### src/rtl/spi_prog_master.sv
// spi_prog_master: serialises host program/data writes and run requests onto the tiny_processor SPI-style port
module spi_prog_master #(
    parameter int GAP_CYCLES = 1,
    parameter int TIMEOUT    = 256,
    parameter int CNT_W      = 16
) (
    input  logic             clk,
    input  logic             rst,
    input  logic             cmd_valid_i,
    output logic             cmd_ready_o,
    input  logic [1:0]       cmd_kind_i,
    input  logic [3:0]       cmd_addr_i,
    input  logic [7:0]       cmd_data_i,
    output logic [1:0]       sel_o,
    output logic             mosi_o,
    input  logic             proc_done_i,
    output logic             busy_o,
    output logic             run_done_o,
    output logic             run_timeout_o,
    output logic [CNT_W-1:0] run_cycles_o
);
    localparam int GW = $clog2(GAP_CYCLES) + 1;
    localparam logic [CNT_W-1:0] TMO = CNT_W'(TIMEOUT);
    typedef enum logic [1:0] {IDLE, SHIFT, GAP, RUN} state_t;
    state_t           state_q, state_d;
    logic [1:0]       sel_q, sel_d;
    logic             mosi_q, mosi_d;
    logic [11:0]      shreg_q, shreg_d;
    logic [3:0]       bitcnt_q, bitcnt_d;
    logic [GW-1:0]    gapcnt_q, gapcnt_d;
    logic             started_q, started_d;
    logic [CNT_W-1:0] cnt_q, cnt_d, cnt_inc;
    logic [CNT_W-1:0] run_cycles_q, run_cycles_d;
    logic             done_q, done_d, tmo_q, tmo_d;
    logic             kill;
    // the slave must never see EXEC re-entered once it reports done, so the run enable is cut combinationally
    assign kill          = (state_q == RUN) & started_q & proc_done_i;
    assign sel_o         = kill ? 2'b00 : sel_q;
    assign mosi_o        = mosi_q;
    assign cmd_ready_o   = state_q == IDLE;
    assign busy_o        = state_q != IDLE;
    assign run_done_o    = done_q;
    assign run_timeout_o = tmo_q;
    assign run_cycles_o  = run_cycles_q;
    assign cnt_inc       = &cnt_q ? cnt_q : cnt_q + 1'b1;
    // next-state and next registered-output logic
    always_comb begin
        state_d      = state_q;
        sel_d        = sel_q;
        mosi_d       = mosi_q;
        shreg_d      = shreg_q;
        bitcnt_d     = '0;
        gapcnt_d     = '0;
        started_d    = started_q;
        cnt_d        = cnt_q;
        run_cycles_d = run_cycles_q;
        done_d       = 1'b0;
        tmo_d        = 1'b0;
        case (state_q)
            IDLE: begin
                if (cmd_valid_i && !cmd_kind_i[1]) begin
                    state_d = SHIFT;
                    sel_d   = cmd_kind_i[0] ? 2'b10 : 2'b01;
                    mosi_d  = cmd_addr_i[0];
                    shreg_d = {1'b0, cmd_data_i, cmd_addr_i[3:1]};
                end else if (cmd_valid_i && cmd_kind_i == 2'b10) begin
                    state_d   = RUN;
                    sel_d     = 2'b11;
                    started_d = 1'b0;
                    cnt_d     = '0;
                end
            end
            SHIFT: begin
                bitcnt_d = bitcnt_q + 4'd1;
                if (bitcnt_q == 4'd11) begin
                    state_d = GAP;
                    sel_d   = 2'b00;
                    mosi_d  = 1'b0;
                end else begin
                    mosi_d  = shreg_q[0];
                    shreg_d = shreg_q >> 1;
                end
            end
            GAP: begin
                gapcnt_d = gapcnt_q + 1'b1;
                if (gapcnt_q == GW'(GAP_CYCLES - 1)) state_d = IDLE;
            end
            default: begin
                if (kill) begin
                    state_d      = GAP;
                    sel_d        = 2'b00;
                    done_d       = 1'b1;
                    run_cycles_d = cnt_q;
                end else begin
                    cnt_d = cnt_inc;
                    if (!proc_done_i) started_d = 1'b1;
                    if (cnt_inc == TMO) begin
                        state_d      = GAP;
                        sel_d        = 2'b00;
                        tmo_d        = 1'b1;
                        run_cycles_d = cnt_inc;
                    end
                end
            end
        endcase
    end
    // state and output registers
    always_ff @(posedge clk or posedge rst) begin
        if (rst) begin
            state_q      <= IDLE;
            sel_q        <= 2'b00;
            mosi_q       <= 1'b0;
            shreg_q      <= '0;
            bitcnt_q     <= '0;
            gapcnt_q     <= '0;
            started_q    <= 1'b0;
            cnt_q        <= '0;
            run_cycles_q <= '0;
            done_q       <= 1'b0;
            tmo_q        <= 1'b0;
        end else begin
            state_q      <= state_d;
            sel_q        <= sel_d;
            mosi_q       <= mosi_d;
            shreg_q      <= shreg_d;
            bitcnt_q     <= bitcnt_d;
            gapcnt_q     <= gapcnt_d;
            started_q    <= started_d;
            cnt_q        <= cnt_d;
            run_cycles_q <= run_cycles_d;
            done_q       <= done_d;
            tmo_q        <= tmo_d;
        end
    end
endmodule

### config.mk
export PLATFORM = asap7
export DESIGN_NAME = spi_prog_master
export DESIGN_NICKNAME = d
export VERILOG_FILES = /design/src/rtl/spi_prog_master.sv
export SDC_FILE = /design/constraint.sdc
export NUM_CORES = 1
export LEC_CHECK = 0
export BUFFER_PORTS_ARGS = -buffer_cell BUFx2_ASAP7_75t_R
export CORE_MARGIN = 1.5
export CORE_UTILIZATION = 55
export CORNER = TC
export CTS_CLUSTER_DIAMETER = 30
export DETAILED_ROUTE_END_ITERATION = 8
export GPL_ROUTABILITY_DRIVEN = 0
export GPL_TIMING_DRIVEN = 1
export HOLD_SLACK_MARGIN = 8.0
export PLACE_DENSITY_LB_ADDON = 0.1
export SYNTH_ARGS = -nofsm -noshare
export SYNTH_HDL_FRONTEND = slang
export SYNTH_SLANG_ARGS = --single-unit
### constraint.sdc
# times in ps, capacitances in fF
create_clock -name clk -period 980 [get_ports clk]
set_input_delay 245 -clock clk [delete_from_list [all_inputs] [get_ports clk]]
set_output_delay 245 -clock clk [all_outputs]
set_load 0.5 [all_outputs]
==> flow_metrics.py, run 1 <==
metrics = {
    "outcome": {
        "status": "complete, no violations",
    },
    "timing": {
        "setup_viol": 0,
        "hold_viol_final": 0,
        "tightest_slew_ps": 243,
        "slew_headroom_pct": 24.1,
        "timing.final.crit_share_pct": 75.9,
        "min_period_ps": 744,
        "hold_slack_ps": 55.1,
        "slew_viol_final": 0,
        "fmax_mhz": 1340,
        "fin_skew_ps": 7.50,
        "rsz0062_at_grt": "false",
        "finalSetupTns_ps": 0,
    },
    "drt": {
        "via_per_inst": 6.90,
        "drt_iter0_drc": 56,
        "first_pass_iters": 4,
        "dr_wl_m3_um": 409,
        "totalWireLength_um": 887,
        "wl_per_cell_um": 1.81,
        "antenna_left": 0,
        "dr_wl_m4_um": 82,
        "vias": 3372,
        "drc": 0,
        "route.layer.m2.wl_um": 354,
    },
    "logic_synthesis": {
        "syn_area_um2": 47.9,
        "async_flop_share_pct": 100,
        "synth_cells": 339,
        "yosysWarnings": 1,
        "synth_xor_area_share_pct": 0.669,
        "synth_comb_area_leader": "compound AO/OA/AOI/OAI gates",
        "synth_cell_type_count": 32,
        "yosys.area_share.simple_pct": 21.5,
        "synth-seq-area-share_pct": 44.3,
        "syn_area_per_cell_um2": 0.141,
        "synth.ff_latch_count": 56,
        "synth-compound-area-share_pct": 25.6,
        "synth-adder-area-share_pct": 0,
        "ys.flop_type": "DFFASRHQNx1",
        "yosysTopAreaCell": "DFFASRHQNx1",
        "yosysMostFrequentCell": "DFFASRHQNx1",
        "synthTopCellsByCount": "DFFASRHQNx1 (56), INVx1 (42), NOR2x1 (32), AO21x1 (31), OR3x1 (24)",
        "synthTopCellsByArea": "DFFASRHQNx1 (44%), NOR2x1 (5.8%), AO21x1 (5.7%)",
        "synth_top_area_share_pct": 44.3,
    },
    "worst_hold_path": {
        "hold_path_depth": 1,
        "hp-start": "run_cycles_o[2]",
        "hold_path_end": "run_cycles_o[2]",
        "min_path_type": "flop to flop",
    },
    "global_routing": {
        "grt_pass1_vias": 3063,
        "grt_max_degree": 57,
        "grt.total_usage_pct": 7.02,
        "overflow": 0,
        "grt_pass1_wl_um": 1430,
    },
    "floorplanning": {
        "die_w_um": 12.3,
        "rows": 34,
        "die_height_um": 12.3,
        "core_area_um2": 85.3,
        "dieArea_um2": 152,
        "ioPinCount": 41,
        "initial_core_util_pct": 56.2,
    },
    "power": {
        "ir_drop_mv": 1.40,
        "power.switching_mw": 0.141,
        "p_comb_share_pct": 48.9,
        "seq_power_share_pct": 41.8,
        "p_leak_nw": 34.2,
        "p_total_mw": 0.338,
        "powerDensity_nw_per_um2": 6260,
        "p_sw_share_pct": 41.7,
        "power_frac_clock_pct": 9.3,
        "p_int_mw": 0.197,
    },
    "critical_path": {
        "r2r_start": "state_q[1]",
        "cp.required_ps": 735,
        "crit_chain": "BUFx2 -> INVx1 -> OR3x1 -> INVx1 -> NOR2x1 -> BUFx2",
        "critPathMaxFanout": 24,
        "cp_top_family": "buffers and inverters",
        "path_class": "input pin to output port",
        "cp-start-kind": "input pin",
        "ff2ff_setup_slack_ps": 509,
        "worstRegToRegCells": 7,
        "arrival_ps": 499,
        "crit_path_max_incr_delay_ps": 108,
        "cp-end-kind": "output port",
        "r2r-end": "run_cycles_o[2]",
        "critPathBufInv": 4,
        "critPathSlowestCell": "INVx1",
    },
    "final_layout": {
        "nets": 438,
        "drive_above_1_share_pct": 24.7,
        "syn2layout_area_growth_pct": 12.7,
        "diodes": 0,
    },
    "cts": {
        "cts_sinks": 56,
        "cts_setup_buffers": 0,
        "insertion_delay_ps": 60,
        "cts_tree": "built",
        "cts-htree-levels": 2,
        "clk_pin_slew_worst_paths_ps": 52,
        "cts.path.max_buffers": 2,
        "cts_resized": 0,
        "cts_root_buf": "BUFx2",
        "cts_inserted_buffers": 5,
        "postCtsHoldBufs": 0,
    },
    "placement": {
        "hpwl_um": 656,
        "io_buffer_count": 40,
    },
    "run": {
        "drv.max_cap_violation_count": 0,
    },
}
[registers in the layout, summed over array words and instances (netlist names)]
signal	count
gapcnt_q	1
shreg_q	11
bitcnt_q	4
mosi_o	1
started_q	1
sel_q	2
run_timeout_o	1
cnt_q	16
state_q	2
run_done_o	1
run_cycles_o	16
[cell type report]
type / instances / area [um2]
repair buffers: 40 / 2.92
clock buffers: 7 / 0.642
flip-flops and latches: 56 / 21.2
clock inverters: 1 / 0.0729
tie cells: 56 / 2.45
well taps: 68 / 1.98
inverters: 42 / 1.85
fillers: 468 / 31.3
multi-input cells: 219 / 22.9
[cell families after synthesis]
group           count (synthesis)
compound gates                108
xor+xnor                        2
buf+inv                        63
flops                          56
other cells                     1
simple gates                  109
[through the flow]
step | worst slack, ps | utilization, % | std cells | instance area [um2]
6_report | 236 | 63.3 | 489 | 54.0
5_1_grt | 227 | 63.3 | 489 | 54.0
4_1_cts | 239 | 63.3 | 489 | 54.0
3_5_place_dp | 239 | 62.5 | 481 | 53.3
3_3_place_gp | 245 | 62.5 | 481 | 53.3
2_1_floorplan | 382 | - | 394 | 50.3
[routing by layer]
layer / up-vias / share of wire, % / global-route usage (%)
M4: 34 / 9.2 / 1.66
M6: 0 / 0 / 0
M3: 206 / 46 / 13.2
M2: 1852 / 40 / 17.2
M5: 2 / 4.5 / 2.36
M7: - / 0 / 0
M1: 1278 / - / -
[how the worst max path moves through the flow]
stage / startpoint / endpoint / slack, ps / cells after the start
6_report: proc_done_i / sel_o[0] / 236 / 6
3_5_place_dp: proc_done_i / sel_o[0] / 239 / 6
3_3_place_gp: proc_done_i / sel_o[1] / 245 / 6
2_1_floorplan: proc_done_i / sel_o[0] / 382 / 5
4_1_cts: proc_done_i / sel_o[0] / 239 / 6
5_1_grt: proc_done_i / sel_o[0] / 227 / 6
[worst reg2reg max path, delay by kind of cell (launching register included)]
family / cells / stage delay, ps
AOI/OAI and AO/OA: 3 / 59
buffers and inverters: 1 / 109
and+or+nand+nor: 3 / 178
DFF: 1 / 108
[power groups by stage]
stage / logic, mW / registers (mW) / clock network [mW]
after floorplan: 0.153 / 0.132 / 0
after global placement: 0.164 / 0.143 / 0
after detailed placement: 0.165 / 0.143 / 0
after CTS: 0.166 / 0.141 / 0.0320
after global routing: 0.175 / 0.143 / 0.0340
final: 0.165 / 0.141 / 0.0316
[cells in the final DEF (no fill, tap or decap), types with 3 or more instances in the layout]
cell type     n
OA21x2       14
NOR3x1        4
OR4x1         5
OA211x2      14
AND2x2        8
INVx1        41
DFFASRHQNx1  56
OR3x1        24
BUFx2        46
NOR2x1       32
NAND2x1      10
AOI21x1       6
AO221x1       6
OAI22x1       9
OAI21x1      18
TIEHIx1      56
AND3x1        8
OR2x2        11
AO21x1       31
AO32x1        4
OR5x1         3
Power figures use the tool's default switching activity.
==> run 2, diff against run 1 <==
--- a/config.mk
+++ b/config.mk
@@ -5,9 +5,10 @@
 export SDC_FILE = /design/constraint.sdc
 export NUM_CORES = 1
 export LEC_CHECK = 0
+export ABC_AREA = 1
 export BUFFER_PORTS_ARGS = -buffer_cell BUFx2_ASAP7_75t_R
 export CORE_MARGIN = 1.5
-export CORE_UTILIZATION = 55
+export CORE_UTILIZATION = 54
 export CORNER = TC
 export CTS_CLUSTER_DIAMETER = 30
 export DETAILED_ROUTE_END_ITERATION = 8
==> constraint.sdc (replaced) <==
# times in ps, capacitances in fF
create_clock -name clk -period 610 [get_ports clk]
set_input_delay 152.5 -clock clk [delete_from_list [all_inputs] [get_ports clk]]
set_output_delay 152.5 -clock clk [all_outputs]
set_load 0.5 [all_outputs]
==> run 2 against run 1 <==
Synthesized area up 6.8%. Die area up 6.6%. Sequential share of layout area down 2.3 points. Critical path type is now flop to flop. Critical path depth up 4.
==> flow_metrics.py, run 2 <==
metrics = {
    "logic_synthesis": {
        "synthTopCellsByArea": "DFFASRHQNx1 (41%), NOR2x1 (11%), NAND2x1 (6.7%)",
        "ys.flop_type": "DFFASRHQNx1",
        "yosysWarnings": 1,
        "yosysTopAreaCell": "DFFASRHQNx1",
        "synth-seq-area-share_pct": 41.5,
        "synthTopCellsByCount": "INVx1 (67), NOR2x1 (64), DFFASRHQNx1 (56), NAND2x1 (39), AO21x1 (31)",
        "syn_area_um2": 51.2,
        "synth_cell_type_count": 28,
        "synth.ff_latch_count": 56,
        "yosysMostFrequentCell": "INVx1",
        "synth_top_area_share_pct": 41.5,
        "async_flop_share_pct": 100,
        "syn_area_per_cell_um2": 0.132,
        "synth_cells": 388,
    },
    "drt": {
        "via_per_inst": 6.26,
        "drt_iter0_drc": 61,
        "totalWireLength_um": 920,
        "antenna_left": 0,
        "vias": 3389,
        "first_pass_iters": 3,
        "drc": 0,
        "wl_per_cell_um": 1.70,
    },
    "timing": {
        "rsz0062_at_grt": "false",
        "slew_headroom_pct": 24.0,
        "timing.final.crit_share_pct": 67.7,
        "fin_skew_ps": 6.60,
        "min_period_ps": 413,
        "tightest_slew_ps": 243,
        "hold_viol_final": 0,
        "fmax_mhz": 2420,
        "finalSetupTns_ps": 0,
        "setup_viol": 0,
        "slew_viol_final": 0,
    },
    "power": {
        "p_leak_nw": 38.0,
        "powerDensity_nw_per_um2": 7400,
        "ir_drop_mv": 2.39,
    },
    "cts": {
        "cts_setup_buffers": 0,
        "cts-htree-levels": 2,
        "cts_sinks": 56,
        "cts_resized": 0,
        "cts_inserted_buffers": 5,
        "cts_tree": "built",
        "postCtsHoldBufs": 0,
        "insertion_delay_ps": 59,
        "clk_pin_slew_worst_paths_ps": 49,
        "cts_root_buf": "BUFx2",
        "cts.path.max_buffers": 2,
    },
    "critical_path": {
        "r2r_start": "cnt_q[0]",
        "crit_cells": 10,
        "crit_chain": "NOR2x2 -> NAND2x2 -> NOR2x2 -> NAND2x2 -> OAI21x1 -> NOR2x1 -> NAND2x1 -> OAI21x1 -> AND2x4 -> OA21x2",
        "cp_top_family": "simple AND/OR/NAND/NOR gates",
        "critPathBufInv": 0,
        "r2r-end": "run_cycles_o[8]",
        "path_class": "flop to flop",
        "cp-start-kind": "flop",
        "cp-endpoint": "run_cycles_o[8]",
        "worstRegToRegCells": 10,
        "ff2ff_setup_slack_ps": 197,
        "arrival_ps": 457,
        "startpoint": "cnt_q[0]",
        "cp.required_ps": 654,
        "crit_path_max_incr_delay_ps": 95,
        "critPathMaxFanout": 16,
        "critPathSlowestCell": "DFFASRHQNx1",
        "cp-end-kind": "flop",
    },
    "final_layout": {
        "syn2layout_area_growth_pct": 12.1,
        "nets": 489,
        "multi_input_area_um2": 25.0,
        "regArea_um2": 21.2,
        "fillers": 523,
        "diodes": 0,
        "final_cell_mix": "INVx1 (66), NOR2x1 (64), DFFASRHQNx1 (56), TIEHIx1 (56), BUFx2 (45)",
        "final_area_um2": 57.4,
        "drive_above_1_share_pct": 16.8,
        "final_common_cell": "INVx1",
    },
    "floorplanning": {
        "initial_core_util_pct": 55.7,
        "core_area_um2": 91.9,
        "dieArea_um2": 162,
        "rows": 35,
        "die_height_um": 12.7,
        "ioPinCount": 41,
        "die_w_um": 12.7,
    },
    "run": {
        "drv.max_cap_violation_count": 0,
    },
    "global_routing": {
        "grt_pass1_vias": 3221,
        "grt.total_usage_pct": 6.98,
        "overflow": 0,
        "grt_max_degree": 57,
        "grt_pass1_wl_um": 1520,
    },
    "placement": {
        "hpwl_um": 700,
        "io_buffer_count": 40,
        "dpl_cell_area_um2": 56.8,
    },
    "worst_hold_path": {
        "min_path_type": "flop to flop",
    },
    "outcome": {
        "status": "complete, no violations",
    },
}
[run 2: cell types whose count changed after synthesis, sizes merged, moves of 6 or more]
cell,before,now
NOR2,32,67
NAND2,10,42
INV,42,69
OR3,24,2
OA211,14,0
OR2,11,0
AO22,2,12
OA21,14,5
OAI22,9,18
AND2,8,16
AOI21,6,13
AO221,6,0
[run 2: cells by family (layout without fill, tap and decap cells)]
kind of cell	after synthesis	in the layout	share of synthesized area, %
compound gates	98	98	21.8
xor+xnor	2	2	0.626
buf+inv	88	116	9.54
flops	56	56	41.5
other cells	1	56	0.0854
simple gates	143	143	26.5
[run 2: per-stage QoR]
step / utilization, % / setup WS (ps) / power (mW) / instances / hold slack, ps
4_1_cts: 62.5 / 197 / 0.427 / 541 / 54.2
3_3_place_gp: 61.8 / 200 / 0.378 / 534 / 55.5
3_5_place_dp: 61.8 / 198 / 0.381 / 534 / 55.9
5_1_grt: 62.5 / 182 / 0.445 / 541 / 55.5
6_report: 62.5 / 197 / 0.425 / 541 / 54.0
2_1_floorplan: - / 224 / 0.348 / 443 / 54.0
[run 2: worst min-delay path by stage]
stage                           startpoint                to  slack [ps]  cells after the start
after global placement    run_cycles_o[12]  run_cycles_o[12]          56                      1
after detailed placement  run_cycles_o[11]  run_cycles_o[11]          56                      1
after floorplan           run_cycles_o[10]  run_cycles_o[10]          54                      1
final                      run_cycles_o[6]   run_cycles_o[6]          54                      1
after global routing       run_cycles_o[5]   run_cycles_o[5]          56                      1
after CTS                 run_cycles_o[11]  run_cycles_o[11]          54                      1
[run 2: where the power goes]
| group | internal, mW | leakage (nW) | switching (mW) | total, mW |
|---|---|---|---|---|
| logic | 0.0840 | 28.0 | 0.102 | 0.186 |
| clock network | 0.0162 | 0.750 | 0.0330 | 0.0492 |
| registers | 0.148 | 9.30 | 0.0410 | 0.189 |
| total | 0.248 | 38.0 | 0.176 | 0.425 |
[run 2: area by class of cell]
class | count | share of cell area (%)
Clock inverter | 1 | 0.152
Tie cell | 56 | 4.27
Clock buffer | 6 | 0.990
Inverter | 69 | 5.36
Multi-Input combinational cell | 243 | 43.6
Timing Repair Buffer | 40 | 5.08
Sequential cell | 56 | 37.0
Tap cell | 70 | 3.56
[run 2: routing by layer]
layer	vias to the layer above	track usage [%]	part of all wire [%]	wire length, um
M1	1333	-	-	-
M2	1891	16.6	41	377
M3	139	14.2	49	455
M4	26	1.80	7.1	65
M5	0	1.30	2.4	22
M6	0	0	0	0
M7	-	0	0	0
==> run 3, diff against run 2 <==
==> constraint.sdc (replaced) <==
# times in ps, capacitances in fF
create_clock -name clk -period 377 [get_ports clk]
set_input_delay 94.25 -clock clk [delete_from_list [all_inputs] [get_ports clk]]
set_output_delay 94.25 -clock clk [all_outputs]
set_load 0.5 [all_outputs]
==> run 3 against run 2 <==
First-iteration DRC count grew 28%. Combinational power grew 79%. Register-to-register slack lost 190 ps. Via count grew 6.0%. Maximum frequency grew 13%. Sequential share of layout area shrank 2.1 points. Setup slack lost 190 ps. Wire length grew 6.4%. Final area grew 5.9%. Die area is the same. Worst hold slack lost 8.6 ps. Critical path type unchanged. Highest routed layer unchanged.
==> flow_metrics.py, run 3 (synthesized netlist as in run 2, its figures left out) <==
metrics = {
    "timing": {
        "slew_headroom_pct": 60.4,
        "setup_ws_ps": 11.1,
        "timing.final.crit_share_pct": 97.1,
        "min_period_ps": 366,
        "setup_viol": 0,
        "tightest_slew_ps": 127,
        "finalSetupTns_ps": 0,
        "hold_slack_ps": 45.4,
        "fmax_mhz": 2730,
        "slew_viol_final": 0,
        "rsz0062_at_grt": "false",
        "fin_skew_ps": 8.80,
        "hold_viol_final": 0,
    },
    "power": {
        "seq_power_share_pct": 41.4,
        "p_sw_share_pct": 41.9,
        "ir_drop_mv": 3.70,
        "powerDensity_nw_per_um2": 11600,
        "p_comb_share_pct": 47.0,
        "power.switching_mw": 0.297,
        "p_leak_nw": 44.9,
        "p_int_mw": 0.411,
        "power_frac_clock_pct": 11.5,
    },
    "floorplanning": {
        "ioPinCount": 41,
        "initial_core_util_pct": 55.7,
        "die_height_um": 12.7,
        "rows": 35,
        "die_w_um": 12.7,
        "dieArea_um2": 162,
        "core_area_um2": 91.9,
    },
    "critical_path": {
        "cp.required_ps": 424,
        "crit_path_max_incr_delay_ps": 85,
        "critPathMaxFanout": 16,
        "ff2ff_setup_slack_ps": 11,
        "critPathSlowestCell": "DFFASRHQNx1",
        "crit_chain": "NOR2x1 -> NAND2x1 -> NOR2x2 -> BUFx3 -> NAND2x1 -> NOR2x1 -> NOR3x1 -> NAND2x1 -> OAI21x1 -> AND2x6 -> OA21x2",
        "cp-end-kind": "flop",
        "path_class": "flop to flop",
        "cp-start-kind": "flop",
        "arrival_ps": 413,
        "cp_top_family": "simple AND/OR/NAND/NOR gates",
        "crit_top_cell": "NAND2x1",
        "critPathBufInv": 1,
    },
    "placement": {
        "placed_cells": 556,
        "dp_slack_ps": 5.11,
        "io_buffer_count": 40,
        "dpl_cell_area_um2": 58.7,
        "hpwl_um": 740,
    },
    "drt": {
        "first_pass_iters": 4,
        "topRoutingLayerUsed": "M5",
        "route.layer.m2.wl_um": 396,
        "vias": 3593,
        "via_per_inst": 6.23,
        "antenna_left": 0,
        "drc": 0,
        "drt_iter0_drc": 78,
        "dr_wl_m4_um": 78,
        "wl_per_cell_um": 1.70,
        "totalWireLength_um": 979,
        "dr_wl_m3_um": 483,
    },
    "final_layout": {
        "final_cell_mix": "INVx1 (66), NOR2x1 (64), DFFASRHQNx1 (56), TIEHIx1 (56), BUFx2 (45)",
        "final_common_cell": "INVx1",
        "final_cell_count_no_fill": 577,
        "syn2layout_area_growth_pct": 18.8,
        "drive_above_1_share_pct": 22.7,
        "multi_input_area_um2": 25.1,
        "final_area_um2": 60.8,
        "diodes": 0,
        "regArea_um2": 21.2,
        "fillers": 503,
        "nets": 524,
    },
    "cts": {
        "cts-htree-levels": 2,
        "clk_pin_slew_worst_paths_ps": 57,
        "cts.path.max_buffers": 2,
        "cts_inserted_buffers": 5,
        "insertion_delay_ps": 64,
        "cts_tree": "built",
        "postCtsHoldBufs": 0,
        "cts_sinks": 56,
        "cts_root_buf": "BUFx2",
    },
    "run": {
        "drv.max_cap_violation_count": 0,
    },
    "global_routing": {
        "overflow": 0,
        "grt_pass1_wl_um": 1620,
        "grt_pass1_vias": 3293,
        "grt.total_usage_pct": 7.45,
        "grt_max_degree": 31,
    },
    "worst_hold_path": {
        "min_path_type": "input pin to flop",
    },
    "outcome": {
        "status": "complete, no violations",
    },
}
-- run 3: worst paths after layout --
| path | cells past startpoint | from | end |
|---|---|---|---|
| worst max-delay path | 11 | cnt_q[6] | run_cycles_o[8] |
| worst min-delay path | 2 | cmd_data_i[7] | shreg_q[10] |
| worst max register to register | 11 | cnt_q[6] | run_cycles_o[8] |
| worst min register to register | 1 | run_cycles_o[4] | run_cycles_o[4] |
| max in group asynchronous | 3 | rst | cnt_q[10] |
| min in group asynchronous | 2 | rst | shreg_q[3] |
-- run 3: what timing repair did --
item / 4_1_cts / 5_1_grt
endpoints found under the setup margin: 3 / 18
gates cloned: 0 / 0
resized for setup: 0 / 2
pin swaps: 0 / 5
setup buffers: 2 / 11
-- run 3: metal layers --
metal	up-vias	GRT usage [%]
M7	-	0
M2	1966	18.3
M3	196	14.9
M5	0	1.32
M1	1404	-
M6	0	0
M4	27	1.73
-- run 3: power groups by stage --
stage | clock network, mW | registers, mW | logic, mW
floorplan | 0 | 0.293 | 0.270
global placement | 0 | 0.299 | 0.329
detailed placement | 0 | 0.300 | 0.332
CTS | 0.0838 | 0.294 | 0.333
global route | 0.0886 | 0.298 | 0.355
finish | 0.0816 | 0.293 | 0.333
-- run 3: worst register-to-register path, stage by stage (launching register included) --
cell and delay, ps:
DFFASRHQNx1 85, NOR2x1 27, NAND2x1 26, NOR2x2 26, BUFx3 25, NAND2x1 18
NOR2x1 22, NOR3x1 18, NAND2x1 12, OAI21x1 19, AND2x6 41, OA21x2 31
-- run 3: layout make-up --
cell class                      instances  area share (%)
Timing Repair Buffer                   75            9.93
Sequential cell                        56            34.9
Tap cell                               70            3.36
Clock buffer                            5           0.599
Clock inverter                          3           0.863
Inverter                               69            5.08
Tie cell                               56            4.03
Multi-Input combinational cell        243            41.2
-- run 3: metrics by stage --
step	util, %	power (mW)
3_3_place_gp	64.0	0.627
6_report	66.2	0.708
5_1_grt	66.2	0.741
2_1_floorplan	-	0.563
4_1_cts	65.1	0.710
3_5_place_dp	64.0	0.632
